--- config.mk ---
export PLATFORM = asap7
export DESIGN_NAME = lsu_axi_wr_resp
export DESIGN_NICKNAME = d
export VERILOG_FILES = /design/src/rtl/lsu_axi_pkg.sv /design/src/rtl/axi_strb_merge.sv /design/src/rtl/lsu_axi_wr_resp.sv
export SDC_FILE = /design/constraint.sdc
export NUM_CORES = 1
export LEC_CHECK = 0
export ABC_CLOCK_PERIOD_IN_PS = 690
export BUFFER_PORTS_ARGS = -buffer_cell BUFx2_ASAP7_75t_R
export CORE_UTILIZATION = 59
export CORNER = TC
export DETAILED_ROUTE_END_ITERATION = 12
export PLACE_DENSITY = 0.88
export RECOVER_POWER = 100
export REMOVE_ABC_BUFFERS = 1
export SETUP_SLACK_MARGIN = 20.0
export SYNTH_ARGS = -nofsm -noshare
export SYNTH_HDL_FRONTEND = slang
export SYNTH_SLANG_ARGS = --single-unit
--- constraint.sdc ---
# times in ps, capacitances in fF
create_clock -name wb_clk_i -period 690 [get_ports wb_clk_i]
set_input_delay 69 -clock wb_clk_i [delete_from_list [all_inputs] [get_ports wb_clk_i]]
set_output_delay 69 -clock wb_clk_i [all_outputs]
set_load 0.5 [all_outputs]
--- src/rtl/lsu_axi_pkg.sv ---
`default_nettype none
// ============================================================================
// Module   : lsu_axi_pkg
// Purpose  : Shared types and constants for the LSU AXI write-response slave:
//            FSM state encoding, BRESP / AxBURST codes and the byte-lane
//            offsets of the two registers in the 8-byte window.
// Ports    : none (package)
// Revision : 1.0 - initial release
// ============================================================================
package lsu_axi_pkg;

    // Write-channel FSM states
    typedef enum logic [1:0] {
        ST_IDLE = 2'd0,
        ST_DATA = 2'd1,
        ST_RESP = 2'd2
    } wr_state_t;

    // BRESP codes
    localparam logic [1:0] BRESP_OKAY   = 2'b00;
    localparam logic [1:0] BRESP_SLVERR = 2'b10;

    // AxBURST codes
    localparam logic [1:0] BURST_FIXED  = 2'b00;
    localparam logic [1:0] BURST_INCR   = 2'b01;
    localparam logic [1:0] BURST_WRAP   = 2'b10;

    // Only full 64-bit beats are supported
    localparam logic [2:0] AXSIZE_64B   = 3'd3;

    // Register offsets, expressed as the first byte lane of each register
    localparam int REG_GPIO_LANE = 0;
    localparam int REG_LA_LANE   = 4;

    // Implemented width of GPIO_DATA
    localparam int GPIO_W = 28;

endpackage : lsu_axi_pkg
`default_nettype wire

--- src/rtl/axi_strb_merge.sv ---
`default_nettype none
// ============================================================================
// Module   : axi_strb_merge
// Purpose  : Byte-strobe merge of new write data into a 32-bit register
//            value. Each byte lane takes the new byte when its strobe is set,
//            otherwise keeps the current byte. Purely combinational.
// Ports    : i_cur    [31:0] current register value
//            i_wdata  [31:0] write data for this register's lanes
//            i_strb   [3:0]  byte strobes for this register's lanes
//            o_merged [31:0] merged value
// Revision : 1.0 - initial release
// ============================================================================
module axi_strb_merge (
    input  logic [31:0] i_cur,
    input  logic [31:0] i_wdata,
    input  logic [3:0]  i_strb,
    output logic [31:0] o_merged
);

    for (genvar g = 0; g < 4; g++) begin : g_lane
        assign o_merged[8*g +: 8] = i_strb[g] ? i_wdata[8*g +: 8] : i_cur[8*g +: 8];
    end

endmodule : axi_strb_merge
`default_nettype wire

--- src/rtl/lsu_axi_wr_resp.sv ---
`default_nettype none
// ============================================================================
// Module   : lsu_axi_wr_resp
// Purpose  : AXI write-only slave for the LSU bus exposing an 8-byte register
//            window: GPIO_DATA (lanes 0-3, 28 bits) and LA_DATA (lanes 4-7).
//            Accepts one burst at a time (AW, then W beats, then B).
// Ports    : wb_clk_i / wb_rst_i      clock, synchronous active-high reset
//            lsu_axi_aw*              write address channel
//            lsu_axi_w*               write data channel
//            lsu_axi_b*               write response channel
//            gpio_out [27:0]          GPIO_DATA register
//            la_out   [31:0]          LA_DATA register
//            wr_pulse                 one-cycle strobe after a register update
// Revision : 1.0 - initial release
// ============================================================================
module lsu_axi_wr_resp
    import lsu_axi_pkg::*;
#(
    parameter int          ID_W      = 3,
    parameter logic [31:0] BASE_ADDR = 32'hD000_0000
) (
    input  logic              wb_clk_i,
    input  logic              wb_rst_i,
    // AW
    input  logic              lsu_axi_awvalid,
    input  logic [ID_W-1:0]   lsu_axi_awid,
    input  logic [31:0]       lsu_axi_awaddr,
    input  logic [7:0]        lsu_axi_awlen,
    input  logic [2:0]        lsu_axi_awsize,
    input  logic [1:0]        lsu_axi_awburst,
    output logic              lsu_axi_awready,
    // W
    input  logic              lsu_axi_wvalid,
    input  logic [63:0]       lsu_axi_wdata,
    input  logic [7:0]        lsu_axi_wstrb,
    input  logic              lsu_axi_wlast,
    output logic              lsu_axi_wready,
    // B
    output logic              lsu_axi_bvalid,
    output logic [1:0]        lsu_axi_bresp,
    output logic [ID_W-1:0]   lsu_axi_bid,
    input  logic              lsu_axi_bready,
    // Registers
    output logic [GPIO_W-1:0] gpio_out,
    output logic [31:0]       la_out,
    output logic              wr_pulse
);

    wr_state_t          r_state;
    wr_state_t          w_state_nxt;

    logic [ID_W-1:0]    r_id;
    logic [31:0]        r_addr;
    logic [7:0]         r_len;
    logic [1:0]         r_burst;
    logic [7:0]         r_beat;
    logic               r_illegal;
    logic               r_err;
    logic [1:0]         r_bresp;
    logic [GPIO_W-1:0]  r_gpio;
    logic [31:0]        r_la;
    logic               r_wr_pulse;

    logic               w_aw_hs;
    logic               w_w_hs;
    logic               w_illegal_aw;
    logic               w_in_window;
    logic               w_is_last;
    logic               w_last_mismatch;
    logic               w_beat_end;
    logic               w_beat_we;
    logic               w_err_nxt;
    logic [31:0]        w_gpio_merged;
    logic [31:0]        w_la_merged;
    logic [3:0]         w_unused_gpio_hi;

    assign w_aw_hs         = lsu_axi_awvalid && lsu_axi_awready;
    assign w_w_hs          = lsu_axi_wvalid && lsu_axi_wready;

    assign w_illegal_aw    = (lsu_axi_awsize != AXSIZE_64B) || (lsu_axi_awburst == BURST_WRAP);
    assign w_in_window     = (r_addr[31:3] == BASE_ADDR[31:3]);
    assign w_is_last       = (r_beat == r_len);
    assign w_last_mismatch = (lsu_axi_wlast != w_is_last);
    // An early wlast terminates the burst at this beat.
    assign w_beat_end      = w_is_last || lsu_axi_wlast;
    assign w_beat_we       = w_in_window && !r_illegal;
    assign w_err_nxt       = r_err || !w_in_window || w_last_mismatch;

    // ------------------------------------------------------------------------
    // Byte-lane merge, one instance per 32-bit register
    // ------------------------------------------------------------------------
    axi_strb_merge u_merge_gpio (
        .i_cur    ({{(32-GPIO_W){1'b0}}, r_gpio}),
        .i_wdata  (lsu_axi_wdata[8*REG_GPIO_LANE +: 32]),
        .i_strb   (lsu_axi_wstrb[REG_GPIO_LANE +: 4]),
        .o_merged (w_gpio_merged)
    );

    axi_strb_merge u_merge_la (
        .i_cur    (r_la),
        .i_wdata  (lsu_axi_wdata[8*REG_LA_LANE +: 32]),
        .i_strb   (lsu_axi_wstrb[REG_LA_LANE +: 4]),
        .o_merged (w_la_merged)
    );

    // GPIO_DATA only implements 28 bits; the top nibble of its lanes is dropped.
    assign w_unused_gpio_hi = w_gpio_merged[31:GPIO_W];

    // ------------------------------------------------------------------------
    // FSM state register
    // ------------------------------------------------------------------------
    always_ff @(posedge wb_clk_i) begin
        if (wb_rst_i) begin
            r_state <= ST_IDLE;
        end else begin
            r_state <= w_state_nxt;
        end
    end

    // ------------------------------------------------------------------------
    // FSM next state and channel ready/valid. Handshake outputs are gated by
    // reset so nothing is accepted or offered while reset is asserted.
    // ------------------------------------------------------------------------
    always_comb begin
        w_state_nxt     = r_state;
        lsu_axi_awready = 1'b0;
        lsu_axi_wready  = 1'b0;
        lsu_axi_bvalid  = 1'b0;
        case (r_state)
            ST_IDLE: begin
                lsu_axi_awready = !wb_rst_i;
                if (w_aw_hs) begin
                    w_state_nxt = ST_DATA;
                end
            end
            ST_DATA: begin
                lsu_axi_wready = !wb_rst_i;
                if (w_w_hs && w_beat_end) begin
                    w_state_nxt = ST_RESP;
                end
            end
            ST_RESP: begin
                lsu_axi_bvalid = !wb_rst_i;
                if (lsu_axi_bready) begin
                    w_state_nxt = ST_IDLE;
                end
            end
            default: begin
                w_state_nxt = ST_IDLE;
            end
        endcase
    end

    // ------------------------------------------------------------------------
    // Burst context, error tracking and register file
    // ------------------------------------------------------------------------
    always_ff @(posedge wb_clk_i) begin
        if (wb_rst_i) begin
            r_id       <= '0;
            r_addr     <= '0;
            r_len      <= '0;
            r_burst    <= '0;
            r_beat     <= '0;
            r_illegal  <= 1'b0;
            r_err      <= 1'b0;
            r_bresp    <= BRESP_OKAY;
            r_gpio     <= '0;
            r_la       <= '0;
            r_wr_pulse <= 1'b0;
        end else begin
            r_wr_pulse <= 1'b0;

            if (w_aw_hs) begin
                r_id      <= lsu_axi_awid;
                r_addr    <= lsu_axi_awaddr;
                r_len     <= lsu_axi_awlen;
                r_burst   <= lsu_axi_awburst;
                r_beat    <= '0;
                r_illegal <= w_illegal_aw;
                r_err     <= w_illegal_aw;
            end

            if (w_w_hs) begin
                r_beat <= r_beat + 8'd1;
                if (r_burst != BURST_FIXED) begin
                    r_addr <= r_addr + 32'd8;
                end
                if (w_beat_we) begin
                    r_gpio     <= w_gpio_merged[GPIO_W-1:0];
                    r_la       <= w_la_merged;
                    r_wr_pulse <= 1'b1;
                end
                r_err <= w_err_nxt;
                if (w_beat_end) begin
                    r_bresp <= w_err_nxt ? BRESP_SLVERR : BRESP_OKAY;
                end
            end
        end
    end

    assign lsu_axi_bid   = r_id;
    assign lsu_axi_bresp = r_bresp;
    assign gpio_out      = r_gpio;
    assign la_out        = r_la;
    assign wr_pulse      = r_wr_pulse;

endmodule : lsu_axi_wr_resp
`default_nettype wire

==> impl_results.md, run 1 <==
- Fraction of layout cells with a size suffix above 1: 0.380
- Rows: 46
- Reg2Reg Setup Slack: around 220 ps
- Yosys warns: 1
- Leak pwr: 0.106 µW
- Max VDD drop: 0.00174 V
- CTS resizes: 0
- Final Critical Period: 467 ps
- Post-Syn Area: 94.7 µm²
- Crit-path max cell delay: 170 ps
- Pre-CTS setup slack: 295 ps
- Post-synth top area share: 0.357
- Port buffer count: 186
- Final WL: 2150 µm
- Failing checks: slew limit
- RSZ-0062 raised after global routing: false
- Worst r2r dst: gpio_out[23]
- Post-route ant nets: 0
- Rel. slew slack: -0.270
- Power per cell area: 4710 nW/µm²
- Total power: 533 µW
- Initial DRC Count: 274
- DIE AREA: 215 µm²
- # fillers: 826
- Avg WL per Cell: between 2 and 2.5 µm
- List of most frequent post-synthesis cells: DFFHQNx1 (116), INVx1 (111), AO21x1 (76)
- Skew final: 5.81 ps
- R2R Path Start: r_addr[24]
- Synth Flop Type: DFFHQNx1
- Post-CTS Hold Buffers: 0
- Critical Path End Type: flop
- F_max: 2140 MHz
- CP Launch Type: flop
- Congestion Overflow GR: 0
- Clock tree buffer depth: 2
- Drt drc: 0
- Final worst slack: between 200 and 250 ps
- Total GRT Usage: 0.121
- Final setup viols: 0
- Share of flip-flops with an asynchronous set or reset: 0
- Worst slew pin tran: 406 ps
- Vias in the first global route: 7386
- Cell count after synthesis: a little under 800
- Via/cell ratio: 7.55
- Antenna Cells: 0
- Clock transition at the registers of the reported paths: 15 ps
- P&R area growth vs syn: 19.5%
- H-tree Lvls: 4
- Synth area leaders: DFFHQNx1 (36%), AND5x1 (7.8%), AO21x1 (7.0%), NOR2x1 (6.8%), AND2x2 (5.8%)
- Initial Util: 0.604
- Worst endpoint required time: between 700 and 800 ps
- R2R cell count: 5
- Avg Cell Area, Syn: roughly 0.12 µm²
- Area leader, netlist: DFFHQNx1
- Most common cell in the netlist: DFFHQNx1
- Core ar.: 157 µm²
- Latest clock arrival within the worst-skew pair: roughly 83 ps
- Clock Tree Root: BUFx4
- Yosys reg bits: 116
- Crit. Startpoint: r_addr[24]
- First-pass GRT wire length: 3420 µm
- Tightest Hold Check Type: input pin to flop
- Synth unique cells: 37
- Crit Path Category: flop to flop
- I/O pins: 195
- Final Max Tran Viols: 63
- Post-CTS Setup Bufs: 0
- WP data arrival: 535 ps
- Die Span Y: 14.7 µm
- CTS tree: built
- Status: complete, but fails checks
- Largest net degree at the start of global routing: 64
- Num CTS Buffers: 17
- CP Capture Point: gpio_out[23]
- Setup tns final: 0 ps
- Final Hold Vio Count: 0
- Critical path's most frequent cell: AND4x1
- Chip width: 14.7 µm
- Hpwl dp: around 1500 µm
- Crit path max fanout: 63
- Max_cap viols: 0
- Vias: 7961
- CTS sink count: between 100 and 150
- Slowest CP cell: AND3x1
- Crit path cell chain: AND4x1 > AND4x1 > AND3x1 > AND5x1 > AO21x1
- Initial DRT Pass Iterations: 5
- Gpl congestion: 0.558
- Sequential-to-total area share from yosys stat: 0.357
- Layout Nets: about 1100
- Period utilisation layout: 0.677
-- cell type report --
cell class | instances | area (µm²) | area share
Clock buffer | 29 | 5.72 | 0.0505
Clock inverter | 3 | 0.219 | 0.00193
Inverter | 112 | 4.91 | 0.0434
Multi-Input combinational cell | 509 | 51.7 | 0.457
Sequential cell | 116 | 33.8 | 0.299
Tap cell | 92 | 2.68 | 0.0237
Tie cell | 1 | 0.0437 | 0.000386
Timing Repair Buffer | 192 | 14.0 | 0.124
-- where the power goes --
part	switching (µW)	internal [µW]	leakage [µW]
Combinational	29.8	31.5	0.0715
Clock	84.6	171	0.00871
Sequential	7.21	209	0.0256
-- per-stage QoR --
step / std cells / utilization / instance area [µm²] / hold slack, ps
2_1_floorplan: 738 / - / 90.5 / 55.8
3_3_place_gp: 1022 / 0.684 / 107 / 58.7
3_5_place_dp: 1022 / 0.684 / 107 / 60.8
4_1_cts: 1054 / 0.722 / 113 / 7.59
5_1_grt: 1054 / 0.721 / 113 / 6.03
6_report: 1054 / 0.721 / 113 / 8.76
-- worst min path at each step --
stage          cells after the start  slack [ps]          startpoint               end
2_1_floorplan                      1          56    lsu_axi_bresp[1]  lsu_axi_bresp[1]
3_3_place_gp                       1          59    lsu_axi_bresp[1]  lsu_axi_bresp[1]
3_5_place_dp                       1          61    lsu_axi_bresp[1]  lsu_axi_bresp[1]
4_1_cts                            3           8  lsu_axi_awaddr[23]        r_addr[23]
5_1_grt                            2           6    lsu_axi_awlen[6]          r_len[6]
6_report                           3           9  lsu_axi_awaddr[23]        r_addr[23]
-- kinds of logic after synthesis --
family          share of synthesized area
flops                               0.357
buf+inv                            0.0962
compound gates                      0.202
simple gates                        0.319
other cells                      0.000462
xor+xnor                           0.0254
-- worst max-delay path: cells and delay by family, from the launching register on --
family | cells | cell delay, ps
flops | 1 | 71
compound gates | 1 | 20
simple gates | 4 | 325
-- sequential cells by signal, summed over array words and instances, names as in the netlist --
name,count
la_out,32
r_addr,29
gpio_out,28
r_beat,8
r_len,8
lsu_axi_bid,3
r_burst,2
r_state,2
lsu_axi_bresp,1
r_err,1
r_illegal,1
wr_pulse,1
-- cells in the final DEF (no fill, tap or decap), types with 7 or more instances in the layout --
master	netlist	final
OA21x2	43	43
AND2x2	63	63
NOR2x1	74	74
BUFx2	52	192
AO32x1	18	18
OAI21x1	13	13
OA211x2	8	8
OR5x1	7	7
XNOR2x2	14	14
BUFx10	0	21
AND5x1	63	63
OR3x1	22	22
AO21x1	76	76
DFFHQNx1	116	116
INVx1	111	111
NAND2x1	15	15
AND4x1	14	14
AOI21x1	15	15
AND3x1	13	14
OR4x1	22	23
-- per-layer routing --
metal | up-vias | global-route usage | wire length, µm
M1 | 3105 | - | -
M2 | 4096 | 0.287 | 773
M3 | 657 | 0.223 | 961
M4 | 103 | 0.0437 | 324
M5 | 0 | 0.0388 | 90
M6 | 0 | 0 | 0
M7 | - | 0 | 0
Note: power is estimated with default switching activity, not from simulation.
==> run 2, diff against run 1 <==
--- a/config.mk
+++ b/config.mk
@@ -5,12 +5,12 @@
 export SDC_FILE = /design/constraint.sdc
 export NUM_CORES = 1
 export LEC_CHECK = 0
-export ABC_CLOCK_PERIOD_IN_PS = 690
+export ABC_CLOCK_PERIOD_IN_PS = 410
 export BUFFER_PORTS_ARGS = -buffer_cell BUFx2_ASAP7_75t_R
-export CORE_UTILIZATION = 59
+export CORE_UTILIZATION = 49
 export CORNER = TC
 export DETAILED_ROUTE_END_ITERATION = 12
-export PLACE_DENSITY = 0.88
+export PLACE_DENSITY = 0.78
 export RECOVER_POWER = 100
 export REMOVE_ABC_BUFFERS = 1
 export SETUP_SLACK_MARGIN = 20.0
==> constraint.sdc (replaced) <==
# times in ps, capacitances in fF
create_clock -name wb_clk_i -period 410 [get_ports wb_clk_i]
set_input_delay 41 -clock wb_clk_i [delete_from_list [all_inputs] [get_ports wb_clk_i]]
set_output_delay 41 -clock wb_clk_i [all_outputs]
set_load 0.5 [all_outputs]
==> run 2 against run 1 <==
Against the previous run: the flow now finishes without violations; clock power rose by 71%; setup slack got worse by 170 ps; sequential power rose by 68%; final area up 4.6%; total power is 72% higher; largest power group unchanged; sequential cell count unchanged; non-clock buffer count is 64 higher; largest cell class unchanged; global-route usage fell by 1.4 points; sequential share of layout area shrank 1.3 points; routed wire length is 4.7% higher; final cell count increased by 6.9%.
==> impl_results.md, run 2 (synthesis results as in run 1) <==
- Vias in the first global route: 7584 (was 7386)
- Critical Path End Type: flop (unchanged)
- Rows: 51 (was 46)
- Leak pwr: 0.112 µW (was 0.106 µW)
- I/O pins: 195 (unchanged)
- Power per cell area: 7720 nW/µm² (was 4710 nW/µm²)
- Final setup viols: 0 (unchanged)
- CP delay by family, top: simple AND/OR/NAND/NOR gates (unchanged)
- Commonest non-fill, non-tap cell in the layout: BUFx2 (unchanged)
- Max_cap viols: 0 (unchanged)
- DIE AREA: 253 µm² (was 215 µm²)
- Gpl congestion: 0.542 (was 0.558)
- DP Cell Count: 1040 (was 1022)
- Congestion Overflow GR: 0 (unchanged)
- Num CTS Buffers: 17 (unchanged)
- Initial DRC Count: 182 (was 274)
- Worst Hold Depth: 3 (unchanged)
- Max FFs per register: 32 (unchanged)
- Worst endpoint required time: 478 ps (was 758 ps)
- Post-layout util: 0.620 (was 0.721)
- Rel. slew slack: 0.320 (was -0.270)
- Drt drc: 0 (unchanged)
- Die Span Y: 15.9 µm (was 14.7 µm)
- Flop pwr share: 0.397 (was 0.405)
- CTS sink count: 116 (unchanged)
- F_max: 2780 MHz (was 2140 MHz)
- Crit-path max cell delay: 89 ps (was 170 ps)
- Worst r2r dst: la_out[25] (was gpio_out[23])
- Crit path cell chain: INVx1 > AND4x1 > AND2x2 > AND5x1 > AO21x1 (was AND4x1 > AND4x1 > AND3x1 > AND5x1 > AO21x1)
- Hpwl dp: 1530 µm (was 1480 µm)
- H-tree Lvls: 4 (unchanged)
- Worst slew pin tran: 218 ps (was 406 ps)
- Crit path max fanout: 61 (was 63)
- First-pass GRT wire length: 3530 µm (was 3420 µm)
- Power Internal: 707 µW (was 411 µW)
- Avg WL per Cell: 2.00 µm (was 2.04 µm)
- Combinational Power Share: 0.124 (was 0.115)
- Antenna Cells: 0 (unchanged)
- Chip width: 15.9 µm (was 14.7 µm)
- NetSw: 208 µW (was 122 µW)
- Clock tree buffer depth: 2 (unchanged)
- Via/cell ratio: 7.19 (was 7.55)
- Final Hold Vio Count: 0 (unchanged)
- R2R Path Start: r_state[0] (was r_addr[24])
- Crit path buf inv count: 1 (was 0)
- Max VDD drop: 0.00354 V (was 0.00174 V)
- Core ar.: 191 µm² (was 157 µm²)
- WP data arrival: 428 ps (was 535 ps)
- Setup tns final: 0 ps (unchanged)
- Worst path depth: 5 (unchanged)
- Crit Path Category: flop to flop (unchanged)
- Period utilisation layout: 0.878 (was 0.677)
- Final Max Tran Viols: 0 (was 63)
- Switching Share: 0.227 (was 0.228)
- RSZ-0062 raised after global routing: false (unchanged)
- Hold EP: r_beat[3] (was r_addr[23])
- Clock share of power: 0.479 (was 0.480)
- Status: completed (was complete, but fails checks)
- Largest net degree at the start of global routing: 80 (was 64)
- Most frequent cells in the layout: BUFx2 (249), DFFHQNx1 (116), INVx1 (112), AO21x1 (76), NOR2x1 (74) (was BUFx2 (192), DFFHQNx1 (116), INVx1 (111), AO21x1 (76), NOR2x1 (74))
- Fraction of layout cells with a size suffix above 1: 0.419 (was 0.380)
- Initial DRT Pass Iterations: 5 (unchanged)
- # fillers: 1033 (was 826)
- Initial Util: 0.496 (was 0.604)
- Final WL: 2250 µm (was 2150 µm)
- R2R cell count: 5 (unchanged)
- Clock Tree Root: BUFx4 (unchanged)
- Clock transition at the registers of the reported paths: 14 ps (was 15 ps)
- Latest clock arrival within the worst-skew pair: 83 ps (about the same)
- Slowest CP cell: AND2x2 (was AND3x1)
- P&R area growth vs syn: 25.0% (was 19.5%)
- Tightest Hold Check Type: input pin to flop (unchanged)
- Post-route ant nets: 0 (unchanged)
- CTS tree: built (unchanged)
- Final Critical Period: 360 ps (was 467 ps)
- Total GRT Usage: 0.107 (was 0.121)
- Port buffer count: 186 (unchanged)
- Skew final: 5.64 ps (was 5.81 ps)
- Crit. Startpoint: r_state[0] (was r_addr[24])
- Vias: 8107 (was 7961)
- Layout Nets: 1139 (was 1075)
- Final Non-Filler Cells: 1127 (was 1054)
- Reg2Reg Setup Slack: 50 ps (was 223 ps)
- Hold path startpoint: wb_rst_i (was lsu_axi_awaddr[23])
- CP Launch Type: flop (unchanged)
-- run 2: cell count changes in the layout (fill, tap and decap cells not counted), sizes merged --
cell  delta
BUF     +64
INV      -1
-- run 2: what timing repair did --
item | CTS | global route
endpoints found under the hold margin | 39 | 3
gates resized for setup | 0 | 0
hold buffers | 53 | 3
setup endpoints to repair | 0 | 0
setup buffers | 0 | 0
-- run 2: power by group through the flow --
stage	sequential, µW	clock [µW]	combinational (µW)
floorplan	371	0	65.5
global placement	373	0	104
detailed placement	373	0	104
CTS	363	441	113
global route	363	452	119
finish	363	438	113
-- run 2: layout make-up --
cell class	count	area, µm²	share of cell area
multi-input combinational	509	51.7	0.436
sequential	116	33.8	0.286
timing repair buffer	256	19.0	0.160
clock buffer	29	5.85	0.0494
inverter	112	4.90	0.0414
tap	102	2.97	0.0251
clock inverter	2	0.175	0.00148
tie	1	0.0437	0.000369
-- run 2: layer usage --
| metal | vias up | part of all wire | GRT usage | wire length [µm] |
|---|---|---|---|---|
| M7 | - | 0 | 0 | 0 |
| M6 | 0 | 0 | 0 | 0 |
| M5 | 0 | 0.037 | 0.0301 | 83 |
| M4 | 97 | 0.14 | 0.0417 | 316 |
| M3 | 560 | 0.46 | 0.204 | 1030 |
| M2 | 4218 | 0.36 | 0.248 | 819 |
| M1 | 3232 | - | - | - |
-- run 2: how the worst max path moves through the flow --
stage,end,slack [ps]
5_1_grt,la_out[13],48
3_3_place_gp,r_addr[11],87
2_1_floorplan,r_addr[16],-2
6_report,la_out[25],50
3_5_place_dp,r_addr[11],83
4_1_cts,r_addr[11],85
-- run 2: worst register-to-register path: cells and delay by family (launching register included) --
kind / cells / stage delay, ps
buffers and inverters: 1 / 33
DFF: 1 / 72
AOI/OAI and AO/OA: 1 / 18
and+or+nand+nor: 3 / 223
-- run 2: through the flow --
step,power (µW),hold WS (ps),worst slack [ps],cell area [µm²]
6_report,915,2.81,50.2,118
3_3_place_gp,476,59.3,86.5,109
2_1_floorplan,436,35.7,-1.95,90.5
4_1_cts,917,0.795,84.6,118
3_5_place_dp,477,59.5,83.2,109
5_1_grt,934,-1.12,47.7,118
==> run 3, diff against run 2 <==
--- a/config.mk
+++ b/config.mk
@@ -7,13 +7,15 @@
 export LEC_CHECK = 0
 export ABC_CLOCK_PERIOD_IN_PS = 410
 export BUFFER_PORTS_ARGS = -buffer_cell BUFx2_ASAP7_75t_R
-export CORE_UTILIZATION = 49
+export CORE_UTILIZATION = 50
 export CORNER = TC
 export DETAILED_ROUTE_END_ITERATION = 12
-export PLACE_DENSITY = 0.78
+export PLACE_DENSITY = 0.79
 export RECOVER_POWER = 100
 export REMOVE_ABC_BUFFERS = 1
 export SETUP_SLACK_MARGIN = 20.0
 export SYNTH_ARGS = -nofsm -noshare
 export SYNTH_HDL_FRONTEND = slang
+export SYNTH_HIERARCHICAL = 1
+export SYNTH_MINIMUM_KEEP_SIZE = 0
 export SYNTH_SLANG_ARGS = --single-unit
==> run 3 against run 2 <==
Against the previous run: sequential share of layout area down 1.6 points; via count rose by 3.6%; core utilization up 0.51 points; area after synthesis is 8.5% higher; final cell count increased by 5.1%; routed wire length grew 3.0%; total power is 2.3% lower; die area grew 5.5%; first-iteration DRC count fell by 1.6%; final area increased by 6.0%; setup slack worse by 13 ps; critical endpoint is now la_out[30]; largest cell class unchanged.
==> impl_results.md, run 3 <==
- Status: completed (unchanged)
- Vias: 8397 (was 8107)
- M4 wire len: 225 µm (was 316 µm)
- P&R area growth vs syn: 22.1% (was 25.0%)
- Max FFs per register: 32 (unchanged)
- Worst slew pin tran: 212 ps (was 218 ps)
- First-pass GRT wire length: 3740 µm (was 3530 µm)
- Clock transition at the registers of the reported paths: 15 ps (was 14 ps)
- Total GRT Usage: 0.107 (about the same)
- Worst Hold Depth: 4 (was 3)
- Tightest Hold Check Type: input pin to flop (unchanged)
- Num CTS Buffers: 17 (unchanged)
- Post-route ant nets: 0 (unchanged)
- Fin area: 126 µm² (was 118 µm²)
- Avg Cell Area, Syn: 0.120 µm² (was 0.119 µm²)
- DIE AREA: 267 µm² (was 253 µm²)
- Crit-path max cell delay: 75 ps (was 89 ps)
- Total power: 894 µW (was 915 µW)
- Port buffer count: 186 (unchanged)
- CTS tree: built (unchanged)
- Max VDD drop: 0.00340 V (was 0.00354 V)
- Initial DRT Pass Iterations: 4 (was 5)
- RSZ-0062 raised after global routing: false (unchanged)
- Latest clock arrival within the worst-skew pair: 83 ps (about the same)
- Post-Syn Area: 103 µm² (was 94.7 µm²)
- Congestion Overflow GR: 0 (unchanged)
- Drt drc: 0 (unchanged)
- M2 usage: 0.235 (was 0.248)
- Reg2Reg Setup Slack: 37 ps (was 50 ps)
- CP delay by family, top: simple AND/OR/NAND/NOR gates (unchanged)
- Final setup viols: 0 (unchanged)
- Cell count after synthesis: 857 (was 794)
- Placed Area: 117 µm² (was 109 µm²)
- Crit path cell chain: AND4x1 > AND5x1 > AND4x1 > NAND3x2 > BUFx2 > AOI211x1 (was INVx1 > AND4x1 > AND2x2 > AND5x1 > AO21x1)
- Slowest CP cell: BUFx2 (was AND2x2)
- Crit path buf inv count: 1 (unchanged)
- Initial DRC Count: 179 (was 182)
- Clock Tree Root: BUFx4 (unchanged)
- Skew final: 5.66 ps (was 5.64 ps)
- Crit Path Category: flop to flop (unchanged)
- Crit. Startpoint: r_addr[15] (was r_state[0])
- Hold path startpoint: lsu_axi_awvalid (was wb_rst_i)
- Critical Path End Type: flop (unchanged)
- CTS sink count: 116 (unchanged)
- Most frequent cells in the layout: BUFx2 (241), INVx1 (165), DFFHQNx1 (116), AND4x1 (76), AND2x2 (68) (was BUFx2 (249), DFFHQNx1 (116), INVx1 (112), AO21x1 (76), NOR2x1 (74))
- Commonest non-fill, non-tap cell in the layout: BUFx2 (unchanged)
- Initial Util: 0.512 (was 0.496)
- Final Hold Vio Count: 0 (unchanged)
- Die Span Y: 16.3 µm (was 15.9 µm)
- Rows: 52 (was 51)
- Power per cell area: 7120 nW/µm² (was 7720 nW/µm²)
- Critical path's most frequent cell: AND4x1
- Hpwl dp: 1600 µm (was 1530 µm)
- Max_cap viols: 0 (unchanged)
- Avg WL per Cell: 1.96 µm (was 2.00 µm)
- Final Max Tran Viols: 0 (unchanged)
- Yosys warns: 34 (was 1)
- Leak pwr: 0.113 µW (was 0.112 µW)
- Vias in the first global route: 7979 (was 7584)
- Crit path max fanout: 37 (was 61)
- Chip width: 16.3 µm (was 15.9 µm)
- Worst endpoint required time: 471 ps (was 478 ps)
- Clock tree buffer depth: 2 (unchanged)
- I/O pins: 195 (unchanged)
- Via/cell ratio: 7.09 (was 7.19)
- Largest net degree at the start of global routing: 81 (was 80)
- Hold EP: r_state[0] (was r_beat[3])
- M3 Resource Use GR: 0.212 (was 0.204)
- Final Critical Period: 373 ps (was 360 ps)
- R2R Path Start: r_addr[15] (was r_state[0])
- Routed length on M3: 1090 µm (was 1030 µm)
- Layout Nets: 1195 (was 1139)
- R2R cell count: 6 (was 5)
- F_max: 2680 MHz (was 2780 MHz)
- CP Launch Type: flop (unchanged)
- M2 WL: 878 µm (was 819 µm)
- Worst r2r dst: la_out[30] (was la_out[25])
- Period utilisation layout: 0.910 (was 0.878)
- Antenna Cells: 0 (unchanged)
- Rel. slew slack: 0.339 (was 0.320)
- Core ar.: 201 µm² (was 191 µm²)
- GR peak layer: M2 (unchanged)
- Final WL: 2320 µm (was 2250 µm)
- WP data arrival: 434 ps (was 428 ps)
- Fraction of layout cells with a size suffix above 1: 0.451 (was 0.419)
- Gpl congestion: 0.563 (was 0.542)
- H-tree Lvls: 4 (unchanged)
- GR Util M4: 0.0397 (was 0.0417)
-- run 3: cell count changes in the layout (fill, tap and decap cells not counted), moves of 8 or more --
cell      previous run  this run
AND4x1              14        76
AND5x1              63         7
AO21x1              76        16
AO21x2               0        60
AOI211x1             3        64
BUFx2              249       241
INVx1              112       165
INVx2                0         8
NOR2x1              74        17
OR4x1               23        11
-- run 3: worst register-to-register path, stage delays in order (launching register included) --
cell      delay, ps
DFFHQNx1         72
AND4x1           37
AND5x1           44
AND4x1           56
NAND3x2          15
BUFx2            75
AOI211x1         52
-- run 3: layout make-up --
class | instances | area, µm²
fill | 1012 | 75.4
multi-input combinational | 507 | 56.6
sequential | 116 | 33.8
timing repair buffer | 253 | 18.9
inverter | 173 | 7.68
clock buffer | 27 | 5.16
tap | 104 | 3.03
clock inverter | 4 | 0.321
tie | 1 | 0.0437
-- run 3: how the worst max path moves through the flow --
stage          slack, ps    endpoint  cells after the start
2_1_floorplan       -135    wr_pulse                      5
3_3_place_gp          82    r_len[2]                      6
3_5_place_dp          82       r_err                      7
4_1_cts               72  la_out[23]                      6
5_1_grt               31  la_out[24]                      6
6_report              37  la_out[30]                      6
-- run 3: routing by layer --
| metal | vias to the layer above | share of wire |
|---|---|---|
| M1 | 3396 | - |
| M2 | 4366 | 0.38 |
| M3 | 495 | 0.47 |
| M4 | 140 | 0.097 |
| M5 | 0 | 0.053 |
| M6 | 0 | 0 |
| M7 | - | 0 |
-- run 3: power by group --
| group | total (µW) | leakage [µW] | internal, µW | switching (µW) |
|---|---|---|---|---|
| clock | 404 | 0.00795 | 259 | 145 |
| sequential | 363 | 0.0256 | 351 | 11.7 |
| combinational | 127 | 0.0798 | 69.5 | 57.9 |
-- run 3: stage by stage --
| step | std cells | setup WS (ps) | setup TNS [ps] | hold slack [ps] | util |
|---|---|---|---|---|---|
| 2_1_floorplan | 797 | -135 | -8112 | 35.7 | - |
| 3_3_place_gp | 1104 | 82.1 | 0 | 58.1 | 0.581 |
| 3_5_place_dp | 1104 | 81.5 | 0 | 58.0 | 0.581 |
| 4_1_cts | 1181 | 72.2 | 0 | 0.0463 | 0.625 |
| 5_1_grt | 1185 | 30.7 | 0 | 0.301 | 0.625 |
| 6_report | 1185 | 36.9 | 0 | 4.27 | 0.625 |
-- run 3: repair_timing --
| item | 4_1_cts | 5_1_grt |
|---|---|---|
| gates resized for setup | 0 | 0 |
| endpoints found under the hold margin | 31 | 4 |
| hold buffers | 46 | 4 |
| setup buffers | 0 | 0 |
